$ cat config.mk
export PLATFORM = asap7
export DESIGN_NAME = operand_scoreboard_flat
export DESIGN_NICKNAME = d
export VERILOG_FILES = /design/src/rtl/operand_scoreboard_if.sv /design/src/rtl/operand_scoreboard.sv /design/src/flat_wrapper.sv
export SDC_FILE = /design/constraint.sdc
export NUM_CORES = 1
export LEC_CHECK = 0
export BUFFER_PORTS_ARGS = -buffer_cell BUFx4_ASAP7_75t_R
export CAP_MARGIN = 40
export CELL_PAD_IN_SITES_DETAIL_PLACEMENT = 0
export CELL_PAD_IN_SITES_GLOBAL_PLACEMENT = 1
export CORE_ASPECT_RATIO = 1.25
export CORE_MARGIN = 2.5
export CORE_UTILIZATION = 37
export CORNER = BC
export DETAILED_ROUTE_END_ITERATION = 6
export PLACE_DENSITY = 0.95
export SLEW_MARGIN = 40
export SYNTH_ARGS = -nofsm -noshare
export SYNTH_HDL_FRONTEND = slang
export SYNTH_SLANG_ARGS = --single-unit
$ cat constraint.sdc
# times in ps, capacitances in fF
create_clock -name CLK -period 735 [get_ports CLK]
set_input_delay 36.75 -clock CLK [delete_from_list [all_inputs] [get_ports CLK]]
set_output_delay 36.75 -clock CLK [all_outputs]
set_load 0.5 [all_outputs]
$ cat src/rtl/operand_scoreboard_if.sv
// operand_scoreboard_if
//   Groups the decode-side hazard/forwarding signals of operand_scoreboard.
//   master : decode stage / pipeline (drives DE_*, RF_*, ADV, STG_*)
//   slave  : the scoreboard itself (drives OP*, FWD_SEL*, HAZARD_STALL,
//            ISSUE, STALL_COUNT, ENT_IS_LOAD)
//   ENT_IS_LOAD is a debug view of the per-entry is_load bits.
interface operand_scoreboard_if #(
  parameter int unsigned XLEN  = 64,
  parameter int unsigned RA_W  = 5,
  parameter int unsigned DEPTH = 3,
  parameter int unsigned CNT_W = 32
);
  logic                    DE_V;
  logic [RA_W-1:0]         DE_RS1;
  logic [RA_W-1:0]         DE_RS2;
  logic                    DE_RS1_USED;
  logic                    DE_RS2_USED;
  logic [RA_W-1:0]         DE_RD;
  logic                    DE_RD_WE;
  logic                    DE_IS_LOAD;
  logic [XLEN-1:0]         RF_RS1_DATA;
  logic [XLEN-1:0]         RF_RS2_DATA;
  logic                    ADV;
  logic [DEPTH*XLEN-1:0]   STG_DATA;
  logic [DEPTH-1:0]        STG_DATA_V;
  logic [XLEN-1:0]         OP1;
  logic [XLEN-1:0]         OP2;
  logic [3:0]              FWD_SEL1;
  logic [3:0]              FWD_SEL2;
  logic                    HAZARD_STALL;
  logic                    ISSUE;
  logic [CNT_W-1:0]        STALL_COUNT;
  logic [DEPTH-1:0]        ENT_IS_LOAD;

  modport master (
    output DE_V, DE_RS1, DE_RS2, DE_RS1_USED, DE_RS2_USED, DE_RD, DE_RD_WE,
           DE_IS_LOAD, RF_RS1_DATA, RF_RS2_DATA, ADV, STG_DATA, STG_DATA_V,
    input  OP1, OP2, FWD_SEL1, FWD_SEL2, HAZARD_STALL, ISSUE, STALL_COUNT,
           ENT_IS_LOAD
  );

  modport slave (
    input  DE_V, DE_RS1, DE_RS2, DE_RS1_USED, DE_RS2_USED, DE_RD, DE_RD_WE,
           DE_IS_LOAD, RF_RS1_DATA, RF_RS2_DATA, ADV, STG_DATA, STG_DATA_V,
    output OP1, OP2, FWD_SEL1, FWD_SEL2, HAZARD_STALL, ISSUE, STALL_COUNT,
           ENT_IS_LOAD
  );
endinterface

$ cat src/rtl/operand_scoreboard.sv
// operand_scoreboard
//   Decode-stage operand hazard and forwarding unit. Tracks register writers
//   in DEPTH downstream stages (entry 0 = EXE ... DEPTH-1 = WB), forwards the
//   youngest matching result to both operands and stalls decode when that
//   youngest producer has no data yet.
//   Ports:
//     CLK   - clock
//     RESET - asynchronous active-high reset
//     bus   - operand_scoreboard_if.slave (decode inputs, stage results,
//             forwarded operands, selects, stall/issue, stall counter)
module operand_scoreboard #(
  parameter int unsigned XLEN  = 64,
  parameter int unsigned RA_W  = 5,
  parameter int unsigned DEPTH = 3,
  parameter int unsigned CNT_W = 32
) (
  input  logic                 CLK,
  input  logic                 RESET,
  operand_scoreboard_if.slave  bus
);

  logic [DEPTH-1:0] r_v;
  logic [DEPTH-1:0] r_ld;
  logic [RA_W-1:0]  r_rd [DEPTH];
  logic [CNT_W-1:0] r_cnt;

  logic             w_hit1, w_hit2;
  logic             w_blk1, w_blk2;
  logic [3:0]       w_sel1, w_sel2;
  logic [XLEN-1:0]  w_op1,  w_op2;
  logic             w_stall;
  logic             w_issue;
  logic             w_load_e0;

  // Scan from entry 0 upward; the first hit is the youngest producer and
  // decides the source, even if an older entry already has data.
  always_comb begin
    w_hit1 = 1'b0;
    w_blk1 = 1'b0;
    w_sel1 = '0;
    w_op1  = bus.RF_RS1_DATA;
    w_hit2 = 1'b0;
    w_blk2 = 1'b0;
    w_sel2 = '0;
    w_op2  = bus.RF_RS2_DATA;
    for (int unsigned k = 0; k < DEPTH; k++) begin
      if (!w_hit1 && r_v[k] && bus.DE_RS1_USED && (bus.DE_RS1 != '0) &&
          (r_rd[k] == bus.DE_RS1)) begin
        w_hit1 = 1'b1;
        if (bus.STG_DATA_V[k]) begin
          w_sel1 = 4'(k + 1);
          w_op1  = bus.STG_DATA[k*XLEN +: XLEN];
        end else begin
          w_blk1 = 1'b1;
        end
      end
      if (!w_hit2 && r_v[k] && bus.DE_RS2_USED && (bus.DE_RS2 != '0) &&
          (r_rd[k] == bus.DE_RS2)) begin
        w_hit2 = 1'b1;
        if (bus.STG_DATA_V[k]) begin
          w_sel2 = 4'(k + 1);
          w_op2  = bus.STG_DATA[k*XLEN +: XLEN];
        end else begin
          w_blk2 = 1'b1;
        end
      end
    end
  end

  assign w_stall   = bus.DE_V && (w_blk1 || w_blk2);
  assign w_issue   = bus.DE_V && !w_stall && bus.ADV;
  assign w_load_e0 = w_issue && bus.DE_RD_WE && (bus.DE_RD != '0);

  // Entries only move when the downstream pipeline advances; a stalled
  // decode slot turns into a bubble in entry 0.
  always_ff @(posedge CLK or posedge RESET) begin
    if (RESET) begin
      r_v  <= '0;
      r_ld <= '0;
      for (int unsigned k = 0; k < DEPTH; k++) r_rd[k] <= '0;
    end else if (bus.ADV) begin
      for (int unsigned k = 1; k < DEPTH; k++) begin
        r_v[k]  <= r_v[k-1];
        r_ld[k] <= r_ld[k-1];
        r_rd[k] <= r_rd[k-1];
      end
      r_v[0]  <= w_load_e0;
      r_ld[0] <= w_load_e0 && bus.DE_IS_LOAD;
      r_rd[0] <= bus.DE_RD;
    end
  end

  always_ff @(posedge CLK or posedge RESET) begin
    if (RESET) begin
      r_cnt <= '0;
    end else if (w_stall && (r_cnt != '1)) begin
      r_cnt <= r_cnt + CNT_W'(1);
    end
  end

  assign bus.OP1          = w_op1;
  assign bus.OP2          = w_op2;
  assign bus.FWD_SEL1     = w_sel1;
  assign bus.FWD_SEL2     = w_sel2;
  assign bus.HAZARD_STALL = w_stall;
  assign bus.ISSUE        = w_issue;
  assign bus.STALL_COUNT  = r_cnt;
  assign bus.ENT_IS_LOAD  = r_ld;

endmodule

$ cat src/flat_wrapper.sv
// flat-port wrapper written by rule: the top's interface ports become plain ports
module operand_scoreboard_flat 
#(
  parameter int unsigned XLEN  = 64,
  parameter int unsigned RA_W  = 5,
  parameter int unsigned DEPTH = 3,
  parameter int unsigned CNT_W = 32
)
  (CLK, RESET, bus_DE_V, bus_DE_RS1, bus_DE_RS2, bus_DE_RS1_USED, bus_DE_RS2_USED, bus_DE_RD, bus_DE_RD_WE, bus_DE_IS_LOAD, bus_RF_RS1_DATA, bus_RF_RS2_DATA, bus_ADV, bus_STG_DATA, bus_STG_DATA_V, bus_OP1, bus_OP2, bus_FWD_SEL1, bus_FWD_SEL2, bus_HAZARD_STALL, bus_ISSUE, bus_STALL_COUNT, bus_ENT_IS_LOAD);
  operand_scoreboard_if #(.XLEN(XLEN), .RA_W(RA_W), .DEPTH(DEPTH), .CNT_W(CNT_W)) bus_i ();
  input  logic CLK;
  input  logic RESET;
  input wire logic [$bits(bus_i.DE_V)-1:0] bus_DE_V;
  input wire logic [$bits(bus_i.DE_RS1)-1:0] bus_DE_RS1;
  input wire logic [$bits(bus_i.DE_RS2)-1:0] bus_DE_RS2;
  input wire logic [$bits(bus_i.DE_RS1_USED)-1:0] bus_DE_RS1_USED;
  input wire logic [$bits(bus_i.DE_RS2_USED)-1:0] bus_DE_RS2_USED;
  input wire logic [$bits(bus_i.DE_RD)-1:0] bus_DE_RD;
  input wire logic [$bits(bus_i.DE_RD_WE)-1:0] bus_DE_RD_WE;
  input wire logic [$bits(bus_i.DE_IS_LOAD)-1:0] bus_DE_IS_LOAD;
  input wire logic [$bits(bus_i.RF_RS1_DATA)-1:0] bus_RF_RS1_DATA;
  input wire logic [$bits(bus_i.RF_RS2_DATA)-1:0] bus_RF_RS2_DATA;
  input wire logic [$bits(bus_i.ADV)-1:0] bus_ADV;
  input wire logic [$bits(bus_i.STG_DATA)-1:0] bus_STG_DATA;
  input wire logic [$bits(bus_i.STG_DATA_V)-1:0] bus_STG_DATA_V;
  output wire logic [$bits(bus_i.OP1)-1:0] bus_OP1;
  output wire logic [$bits(bus_i.OP2)-1:0] bus_OP2;
  output wire logic [$bits(bus_i.FWD_SEL1)-1:0] bus_FWD_SEL1;
  output wire logic [$bits(bus_i.FWD_SEL2)-1:0] bus_FWD_SEL2;
  output wire logic [$bits(bus_i.HAZARD_STALL)-1:0] bus_HAZARD_STALL;
  output wire logic [$bits(bus_i.ISSUE)-1:0] bus_ISSUE;
  output wire logic [$bits(bus_i.STALL_COUNT)-1:0] bus_STALL_COUNT;
  output wire logic [$bits(bus_i.ENT_IS_LOAD)-1:0] bus_ENT_IS_LOAD;
  assign bus_i.DE_V = bus_DE_V;
  assign bus_i.DE_RS1 = bus_DE_RS1;
  assign bus_i.DE_RS2 = bus_DE_RS2;
  assign bus_i.DE_RS1_USED = bus_DE_RS1_USED;
  assign bus_i.DE_RS2_USED = bus_DE_RS2_USED;
  assign bus_i.DE_RD = bus_DE_RD;
  assign bus_i.DE_RD_WE = bus_DE_RD_WE;
  assign bus_i.DE_IS_LOAD = bus_DE_IS_LOAD;
  assign bus_i.RF_RS1_DATA = bus_RF_RS1_DATA;
  assign bus_i.RF_RS2_DATA = bus_RF_RS2_DATA;
  assign bus_i.ADV = bus_ADV;
  assign bus_i.STG_DATA = bus_STG_DATA;
  assign bus_i.STG_DATA_V = bus_STG_DATA_V;
  assign bus_OP1 = bus_i.OP1;
  assign bus_OP2 = bus_i.OP2;
  assign bus_FWD_SEL1 = bus_i.FWD_SEL1;
  assign bus_FWD_SEL2 = bus_i.FWD_SEL2;
  assign bus_HAZARD_STALL = bus_i.HAZARD_STALL;
  assign bus_ISSUE = bus_i.ISSUE;
  assign bus_STALL_COUNT = bus_i.STALL_COUNT;
  assign bus_ENT_IS_LOAD = bus_i.ENT_IS_LOAD;
  operand_scoreboard #(.XLEN(XLEN), .RA_W(RA_W), .DEPTH(DEPTH), .CNT_W(CNT_W)) u_core (.CLK(CLK), .RESET(RESET), .bus(bus_i));
endmodule
==> flow_metrics.py, run 1 <==
metrics = {
    "layout": {
        "drive_gt1_share_pct": 49.9,
        "area_delta_synth_final_pct": 46.6,
        "final_cell_count_no_fill": 1778,
        "n_antenna_cell": 0,
        "post-route-util_pct": 55.7,
        "final_nets": 1976,
    },
    "global_routing": {
        "track_usage_pct": 12.2,
        "grt_pass1_wl_mm": 8.01,
        "grt_max_degree": 98,
        "gr-total-overflow": 0,
        "grt_pass1_vias": 11500,
    },
    "die": {
        "die_area_um2": 542,
        "rows": 74,
        "fp.dieW_um": 21.3,
        "core-area_um2": 325,
        "start_util_pct": 38.0,
        "fp.dieH_um": 25.4,
        "ioPinCount": 519,
    },
    "timing": {
        "max_freq_ghz": 1.84,
        "final.setup.tns_ps": 0,
        "maxSlewViolCount": 0,
        "rsz0062_at_grt": "false",
        "hold_viol_final": 0,
        "layout_min_cycle_time_ps": 543,
        "worstMarginPinSlew_ps": 182,
        "fin_worst_skew_ps": 3.99,
        "fin_crit_sh_pct": 73.9,
        "max-slew-margin-rel_pct": 43.1,
        "final.setup.worst_slack_ps": 192,
        "setup_viol": 0,
    },
    "worst_setup_path": {
        "required_ps": 698,
        "cp_slowest_cell": "INVx1",
        "path_max_fanout": 37,
        "startpoint_type": "register",
        "path_cells": "XOR2x2 -> AND4x1 -> AND5x1 -> AND4x2 -> BUFx3 -> BUFx16f -> BUFx16f -> INVx1 -> BUFx3 -> OA211x2 -> AO21x1 -> BUFx4",
        "critPathMaxStageDelay_ps": 67,
        "critical_path.top_delay_family": "buffers and inverters",
        "arrival_ps": 506,
        "path_buf_inv": 6,
        "end_kind": "output port",
        "criticalPathCategory": "reg -> out",
    },
    "synth": {
        "yosysUniqueCellTypes": 36,
        "yosys_warnings": 1,
        "syn_area_um2": 123,
        "ys_ff_latch": 53,
        "synth_most_common_cell": "AO21x1",
        "synth_top_area_share_pct": 16.3,
        "synthTopCellsByCount": "196 x AO21x1, 136 x AND2x2, 123 x INVx1, 95 x BUFx2, 89 x NAND2x1",
        "avgSynthCellArea_um2": 0.109,
        "syn_inst": 1130,
        "ys.flop_type": "DFFASRHQNx1",
        "synthTopCellsByArea": "DFFASRHQNx1 16%, AO21x1 14%, AND2x2 9.6%",
        "ys_seq_area_share_pct": 16.3,
        "async_flop_share_pct": 100,
        "synth_top_area_cell": "DFFASRHQNx1",
    },
    "routing": {
        "wl_m2_mm": 1.72,
        "drtAntennaViolNets": 0,
        "wl_m3_mm": 2.46,
        "dr_wl_m4_mm": 1.15,
        "dr_total_vias": 12900,
        "vias_per_cell": 7.23,
        "dr.pass1.iters": 4,
        "wl_per_cell_um": 3.29,
        "drt_iter0_markers": 223,
        "drt_wl_total_mm": 5.85,
        "drc_errors": 0,
    },
    "pwr": {
        "p_leak_nw": 119,
        "power_density_mw_per_mm2": 3650,
        "power.total_uw": 660,
        "ir_drop_mv": 2.11,
    },
    "worst_hold_path": {
        "hold_class": "in -> reg",
    },
    "clock_tree": {
        "clock_sink_count": 53,
        "cts_buffers": 5,
        "cts-root-buf": "BUFx4",
        "htree_levels": 2,
        "cts_tree": "done",
        "cts_setup_buffers": 0,
        "post_cts_resized": 0,
        "insertion_delay_ps": 46,
        "clk_pin_slew_worst_paths_ps": 22,
        "clock_tree.buffer_depth": 2,
        "cts_hold_buf": 0,
    },
    "run_status": {
        "status": "completed",
    },
    "flow_run": {
        "cap_viol_max_count": 0,
    },
    "placement": {
        "io_buffers": 514,
        "place_inst": 1766,
        "post-place-ws_ps": 262,
        "hpwl_mm": 4.96,
        "place_congestion": 0.578,
    },
}
## report_power, final
group,switching [mW],leakage (nW),internal (mW)
Clock,0.0358,0.658,0.0264
Combinational,0.151,111,0.253
Sequential,0.0439,6.63,0.150
Total,0.231,119,0.429
## worst paths after layout
path	cells past startpoint	slack, ps	from	end
max in group asynchronous	4	669	RESET	u_core.bus.STALL_COUNT[8]
hold reg to reg	1	42	u_core.bus.ENT_IS_LOAD[0]	u_core.bus.ENT_IS_LOAD[0]
setup reg to reg	7	395	u_core.r_rd[10]	u_core.bus.STALL_COUNT[8]
setup / recovery	12	192	u_core.r_rd[3]	bus_OP1[57]
hold / removal	3	7	bus_DE_IS_LOAD	u_core.bus.ENT_IS_LOAD[0]
min in group asynchronous	3	19	RESET	u_core.bus.STALL_COUNT[3]
## logic make-up (layout without fill, tap and decap cells)
| group | count (synthesis) | in the layout | share of synthesized area (%) |
|---|---|---|---|
| DFF | 53 | 53 | 16.3 |
| xor gates and xnor gates | 60 | 60 | 8.07 |
| buffers and inverters | 224 | 669 | 10.5 |
| other | 2 | 57 | 0.0709 |
| AOI/OAI and AO/OA | 415 | 415 | 37.5 |
| and+or+nand+nor | 376 | 376 | 27.6 |
## worst register-to-register path, stage by stage (launching register included)
cell         delay [ps]
DFFASRHQNx1          66
XNOR2x1              24
OR2x2                18
OR4x1                49
AO33x2               42
AO221x2              49
AND5x1               61
XNOR2x2              21
## stage by stage
stage / hold WS [ps] / area [um2]
global placement: 41.0 / 177
floorplan: 37.8 / 126
CTS: 5.62 / 180
detailed placement: 41.2 / 179
finish: 6.87 / 181
global route: 4.36 / 181
## placed cells by master, fill, tap and decap left out, drive strengths merged
master and count:
OAI22 1, AND3 16, AND5 11, AOI21 68, OA21 17, AO221 1, AND2 136, OA211 64
AO21 196, OR4 7, AND4 17, NOR2 77, OR5 9, AO32 1, NOR3 1, AO33 1
NAND3 2, NAND2 89, OAI21 1, INV 124, AO22 1, TIEHI 53, OR3 6, OR2 5
XOR2 23, BUF 545, TIELO 4, XNOR2 37, AOI211 64, DFFASRHQN 53
## sequential cells by signal, indices dropped and copies added (netlist names)
register and flops:
u_core.r_rd 15, u_core.bus.ENT_IS_LOAD 3, u_core.r_v 3, u_core.bus.STALL_COUNT 32
## area by class of cell
| cell class | count | area [um2] |
|---|---|---|
| Multi-Input combinational cell | 851 | 90.7 |
| Tie cell | 57 | 2.49 |
| Tap cell | 148 | 4.32 |
| Timing Repair Buffer | 539 | 57.2 |
| Inverter | 123 | 5.38 |
| Clock inverter | 1 | 0.0729 |
| Fill cell | 1795 | 144 |
| Clock buffer | 6 | 0.744 |
| Sequential cell | 53 | 20.1 |
## metal layers
layer  track usage [%]  vias to the layer above  part of all wire (%)
M1                   -                     4754                     -
M2                21.8                     6769                    29
M3                22.4                     1065                    42
M4                10.4                      270                    20
M5                6.05                        2                   8.9
M6                   0                        0                 0.068
M7                   0                        -                     0
Power figures use the tool's default switching activity.
==> run 2: changes to the inputs <==
- ABC_AREA: default -> 1
- CORE_UTILIZATION: 37 -> 33
- PLACE_DENSITY: 0.95 -> 0.87
- clock period: 735 -> 490 ps (I/O delays scaled with it)
==> run 2 against run 1 <==
  * Die area grew 29%
  * Sequential power down 32%
  * First-iteration DRC count is 43% higher
  * Power fell by 8.7%
  * Sequential share of layout area is 1.3 points lower
  * Flip-flop and latch count stayed put
  * Design area grew 13%
  * Critical endpoint is now bus_OP2[50]
  * Synthesized cell count grew 28%
  * Non-clock buffer count decreased by 1
  * Largest power group unchanged
  * Clock power rose by 85%
==> flow_metrics.py, run 2 <==
metrics = {
    "die": {
        "ioPinCount": 519,
        "fp.dieH_um": 29.0,
        "start_util_pct": 33.4,
        "fp.dieW_um": 24.2,
        "die_area_um2": 700,
        "rows": 88,
        "core-area_um2": 454,
    },
    "worst_setup_path": {
        "reg2reg_to": "u_core.bus.STALL_COUNT[16]",
        "rrSetupSlack_ps": 187,
        "startpoint_type": "register",
        "end_kind": "output port",
        "criticalPathCategory": "reg -> out",
        "path_max_fanout": 23,
        "required_ps": 466,
        "arrival_ps": 380,
        "startpoint": "u_core.r_rd[14]",
        "r2r-start": "u_core.bus.STALL_COUNT[0]",
        "worstSetupEndpoint": "bus_OP2[50]",
        "r2r_cells": 11,
    },
    "placement": {
        "place_area_um2": 203,
        "io_buffers": 514,
        "hpwl_mm": 5.45,
        "place_congestion": 0.621,
    },
    "pwr": {
        "seqPwrFrac_pct": 22.0,
        "power_frac_comb_pct": 58.9,
        "power.switching_uw": 226,
        "p_clk_share_pct": 19.1,
        "netSwitchingFraction_pct": 37.6,
        "power.total_uw": 603,
        "p_leak_nw": 129,
        "ir_drop_mv": 1.62,
        "p_int_uw": 376,
        "power_density_mw_per_mm2": 2940,
    },
    "timing": {
        "fin_crit_sh_pct": 82.5,
        "final.setup.tns_ps": 0,
        "maxSlewViolCount": 0,
        "max-slew-margin-rel_pct": 38.7,
        "rsz0062_at_grt": "false",
        "layout_min_cycle_time_ps": 404,
        "fin_worst_skew_ps": 4.07,
        "hold_viol_final": 0,
        "setup_viol": 0,
        "max_freq_ghz": 2.48,
        "worstMarginPinSlew_ps": 196,
    },
    "clock_tree": {
        "clock_sink_count": 53,
        "post_cts_resized": 0,
        "clk_pin_slew_worst_paths_ps": 18,
        "cts_hold_buf": 0,
        "cts_buffers": 5,
        "cts_tree": "done",
        "insertion_delay_ps": 40,
        "clock_tree.buffer_depth": 2,
        "cts-root-buf": "BUFx8",
        "htree_levels": 2,
        "cts_setup_buffers": 0,
    },
    "layout": {
        "final_common_cell": "BUFx4",
        "layout_common_cells": "514 x BUFx4, 248 x INVx1, 206 x NOR2x1",
        "n_antenna_cell": 0,
        "drive_gt1_share_pct": 41.2,
        "area_delta_synth_final_pct": 35.4,
        "final_nets": 2268,
        "fin_area_um2": 205,
        "largest_register_ffs": 32,
    },
    "synth": {
        "synth_top_area_share_pct": 13.3,
        "synth_top_area_cell": "DFFASRHQNx1",
        "ys.flop_type": "DFFASRHQNx1",
        "synthTopCellsByArea": "DFFASRHQNx1 13%, NOR2x1 12%, OA21x2 8.6%",
        "async_flop_share_pct": 100,
        "yosysUniqueCellTypes": 35,
        "synthTopCellsByCount": "248 x INVx1, 207 x NOR2x1, 128 x OA21x2, 127 x NAND2x1, 97 x BUFx2",
        "ys_seq_area_share_pct": 13.3,
        "syn_inst": 1452,
        "syn_area_um2": 152,
        "synth_most_common_cell": "INVx1",
        "avgSynthCellArea_um2": 0.104,
        "yosys_warnings": 1,
        "ys_ff_latch": 53,
    },
    "routing": {
        "dr.pass1.iters": 4,
        "dr_total_vias": 15100,
        "dr_wl_m4_mm": 1.28,
        "drc_errors": 0,
        "drtAntennaViolNets": 0,
        "wl_per_cell_um": 3.14,
        "drt_iter0_markers": 319,
        "wl_m3_mm": 2.68,
        "vias_per_cell": 7.20,
        "drt_wl_total_mm": 6.59,
        "wl_m2_mm": 2.04,
    },
    "global_routing": {
        "track_usage_pct": 10.8,
        "grt_pass1_vias": 13600,
        "grt_pass1_wl_mm": 9.20,
        "gr-total-overflow": 0,
        "grt_max_degree": 68,
    },
    "run_status": {
        "status": "completed",
    },
    "worst_hold_path": {
        "hold_class": "in -> reg",
    },
    "flow_run": {
        "cap_viol_max_count": 0,
    },
}
[run 2: worst max-delay path, stage by stage (launching register included)]
cell,delay (ps)
DFFASRHQNx1,62
NOR2x1,23
NOR2x1,12
NAND2x1,11
NOR2x2,10
NAND2x2,12
NAND2x2,11
NOR2x1,14
NAND2x2,28
INVx2,46
BUFx3,48
AOI22x1,20
BUFx4,22
[run 2: power groups by stage]
stage	logic (mW)	registers (mW)	clock network [mW]
floorplan	0.187	0.128	0
global placement	0.353	0.135	0
detailed placement	0.355	0.135	0
CTS	0.356	0.133	0.117
global route	0.370	0.133	0.121
finish	0.355	0.132	0.115
[run 2: area by class of cell]
class | instances | area (um2)
Inverter | 259 | 11.5
Multi-Input combinational cell | 1008 | 109
Timing Repair Buffer | 538 | 55.7
Fill cell | 2435 | 249
Tie cell | 57 | 2.49
Tap cell | 176 | 5.13
Clock inverter | 3 | 0.306
Clock buffer | 5 | 0.875
Sequential cell | 53 | 20.1
[run 2: worst min-delay path by stage]
stage | start | end | slack, ps | cells after the start
5_1_grt | bus_DE_RD[0] | u_core.r_rd[10] | 1 | 2
6_report | bus_DE_RD[3] | u_core.r_rd[13] | 2 | 2
2_1_floorplan | bus_DE_IS_LOAD | u_core.bus.ENT_IS_LOAD[0] | 25 | 2
3_5_place_dp | u_core.r_v[0] | u_core.r_v[0] | 41 | 1
4_1_cts | bus_DE_IS_LOAD | u_core.bus.ENT_IS_LOAD[0] | 1 | 3
3_3_place_gp | u_core.r_v[0] | u_core.r_v[0] | 41 | 1
[run 2: kinds of logic (layout without fill, tap and decap cells)]
family / count (synthesis) / after routing / share of synthesized area (%)
XOR/XNOR: 57 / 57 / 6.04
flip-flops: 53 / 53 / 13.3
AND/OR/NAND/NOR: 474 / 474 / 29.2
AO/OA/AOI/OAI: 477 / 477 / 36.5
buffers and inverters: 389 / 805 / 15.0
other: 2 / 57 / 0.0577
[run 2: routing by layer]
metal | vias to the layer above | track usage [%] | share of wire, %
M5 | 0 | 5.34 | 9.0
M6 | 0 | 0 | 0
M4 | 267 | 8.43 | 19
M3 | 1303 | 19.0 | 41
M7 | - | 0 | 0
M2 | 7911 | 20.7 | 31
M1 | 5629 | - | -
[run 2: stage by stage]
stage                     hold WS (ps)  std cells  worst slack (ps)  utilization [%]
final                             1.60       2099              86.0             45.2
after detailed placement          41.2       2088               128             44.8
after CTS                         1.33       2096              83.6             45.0
after global placement            40.8       2087               137             44.7
after global routing              1.49       2099              69.2             45.2
after floorplan                   25.2       1507               242                -
==> run 3: changes to the inputs <==
- ABC_AREA: 1 -> 0
- CORE_UTILIZATION: 33 -> 34
- PLACE_DENSITY: 0.87 -> 0.9
- clock period: 490 -> 395 ps (I/O delays scaled with it)
==> run 3 against run 2 <==
  * Clock-buffer cell count increased by 1
  * Core utilization increased by 5.4 points
  * Hold slack better by 1.2 ps
  * Power is 100% higher
  * Routed wire length is 13% lower
  * Sequential power rose to 2.7 times the previous value
  * Design area is 12% lower
  * Die area shrank 17%
  * Combinational power up 110%
==> flow_metrics.py, run 3 (synthesis gave the netlist of run 1 again) <==
metrics = {
    "run_status": {
        "status": "completed",
    },
    "clock_tree": {
        "cts_hold_buf": 7,
        "cts_setup_buffers": 0,
        "clk_pin_slew_worst_paths_ps": 21,
        "cts_buffers": 5,
        "cts-root-buf": "BUFx4",
        "clock_tree.buffer_depth": 2,
        "insertion_delay_ps": 46,
        "post_cts_resized": 0,
        "htree_levels": 2,
        "clock_sink_count": 53,
        "cts_tree": "done",
    },
    "die": {
        "fp.dieW_um": 22.0,
        "core-area_um2": 357,
        "fp.dieH_um": 26.3,
        "start_util_pct": 34.6,
        "ioPinCount": 519,
        "rows": 78,
        "die_area_um2": 580,
    },
    "layout": {
        "final_nets": 1991,
        "layout_common_cells": "519 x BUFx4, 196 x AO21x1, 135 x AND2x2",
        "n_antenna_cell": 0,
        "largest_register_ffs": 32,
        "final_common_cell": "BUFx4",
        "drive_gt1_share_pct": 50.3,
        "area_delta_synth_final_pct": 46.3,
    },
    "timing": {
        "fin_worst_hold_slack_ps": 2.81,
        "fin_worst_skew_ps": 4.52,
        "rsz0062_at_grt": "false",
        "hold_viol_final": 0,
        "setup_viol": 0,
        "worstMarginPinSlew_ps": 131,
        "final.setup.tns_ps": 0,
        "max-slew-margin-rel_pct": 59.0,
        "maxSlewViolCount": 0,
        "layout_min_cycle_time_ps": 383,
        "fin_crit_sh_pct": 97.0,
        "max_freq_ghz": 2.61,
    },
    "global_routing": {
        "grt_max_degree": 47,
        "grt_pass1_wl_mm": 7.97,
        "track_usage_pct": 11.3,
        "grt_pass1_vias": 11700,
        "gr-total-overflow": 0,
    },
    "worst_setup_path": {
        "path_max_fanout": 33,
        "arrival_ps": 363,
        "end_kind": "output port",
        "criticalPathCategory": "reg -> out",
        "required_ps": 375,
        "startpoint_type": "register",
    },
    "pwr": {
        "power.total_mw": 1.22,
        "p_leak_nw": 117,
        "power_density_mw_per_mm2": 6730,
        "ir_drop_mv": 2.91,
    },
    "worst_hold_path": {
        "hold_class": "in -> reg",
    },
    "placement": {
        "place_congestion": 0.622,
        "hpwl_mm": 4.90,
        "io_buffers": 514,
    },
    "routing": {
        "drt_wl_total_mm": 5.74,
        "dr_total_vias": 13000,
        "wl_per_cell_um": 3.19,
        "drc_errors": 0,
        "vias_per_cell": 7.22,
        "dr.pass1.iters": 5,
        "drt_iter0_markers": 244,
        "drtAntennaViolNets": 0,
    },
    "flow_run": {
        "cap_viol_max_count": 0,
    },
}
==> run 3: cell types whose count changed in the layout (fill, tap and decap cells not counted), moves of 32 or more <==
cell and change:
AOI211x1 +64, OA211x2 +64, OA21x2 -111, NOR2x1 -130, AOI22x1 -66, INVx1 -126
NAND2x1 -32, AND2x2 +116, AND3x1 -58, AO21x1 +119, AO221x1 -64, OAI21x1 -67
==> run 3: metal layers <==
metal	global-route usage, %	up-vias	wire (um)
M1	-	4781	-
M4	9.25	273	1130
M3	19.6	1144	2270
M7	0	-	0
M2	21.6	6787	1830
M5	5.90	10	513
M6	0	0	0
==> run 3: power breakdown <==
part | total [mW] | switching (mW) | internal [mW]
registers | 0.360 | 0.0815 | 0.279
logic | 0.747 | 0.278 | 0.470
clock network | 0.108 | 0.0644 | 0.0437
total | 1.22 | 0.424 | 0.792
==> run 3: path summary, 6_finish.rpt <==
| check | from | end | slack (ps) | cells after the start |
|---|---|---|---|---|
| max | u_core.r_rd[10] | bus_OP1[43] | 12 | 8 |
| max in group asynchronous | RESET | u_core.bus.ENT_IS_LOAD[0] | 314 | 4 |
| max reg2reg | u_core.r_rd[10] | u_core.bus.STALL_COUNT[14] | 61 | 7 |
| min | bus_DE_IS_LOAD | u_core.bus.ENT_IS_LOAD[0] | 3 | 4 |
| min reg2reg | u_core.bus.STALL_COUNT[15] | u_core.bus.STALL_COUNT[15] | 42 | 1 |
| min in group asynchronous | RESET | u_core.bus.STALL_COUNT[8] | 8 | 3 |
==> run 3: area by class of cell <==
cell class                 instances  area (um2)
tap                              156        4.55
fill                            1931         176
multi-input combinational        851        90.7
clock inverter                     1      0.0875
inverter                         123        5.39
sequential                        53        20.1
timing repair buffer             554        56.7
tie                               57        2.49
clock buffer                       6       0.685
==> run 3: worst max-delay path: stages, from the launching register on <==
cell	delay, ps
DFFASRHQNx1	65
AND2x2	26
OR4x1	29
OR4x1	33
AND3x4	35
BUFx3	41
OA211x2	34
AO21x1	17
BUFx4	18
==> run 3: through the flow <==
stage                     setup WS (ps)  area (um2)  cells  util (%)
after floorplan                     132         126   1185         -
after global placement             71.7         179   1785      50.1
after detailed placement           67.8         179   1786      50.2
after CTS                          15.8         181   1800      50.6
after global routing              0.250         181   1801      50.6
final                              11.9         181   1801      50.6
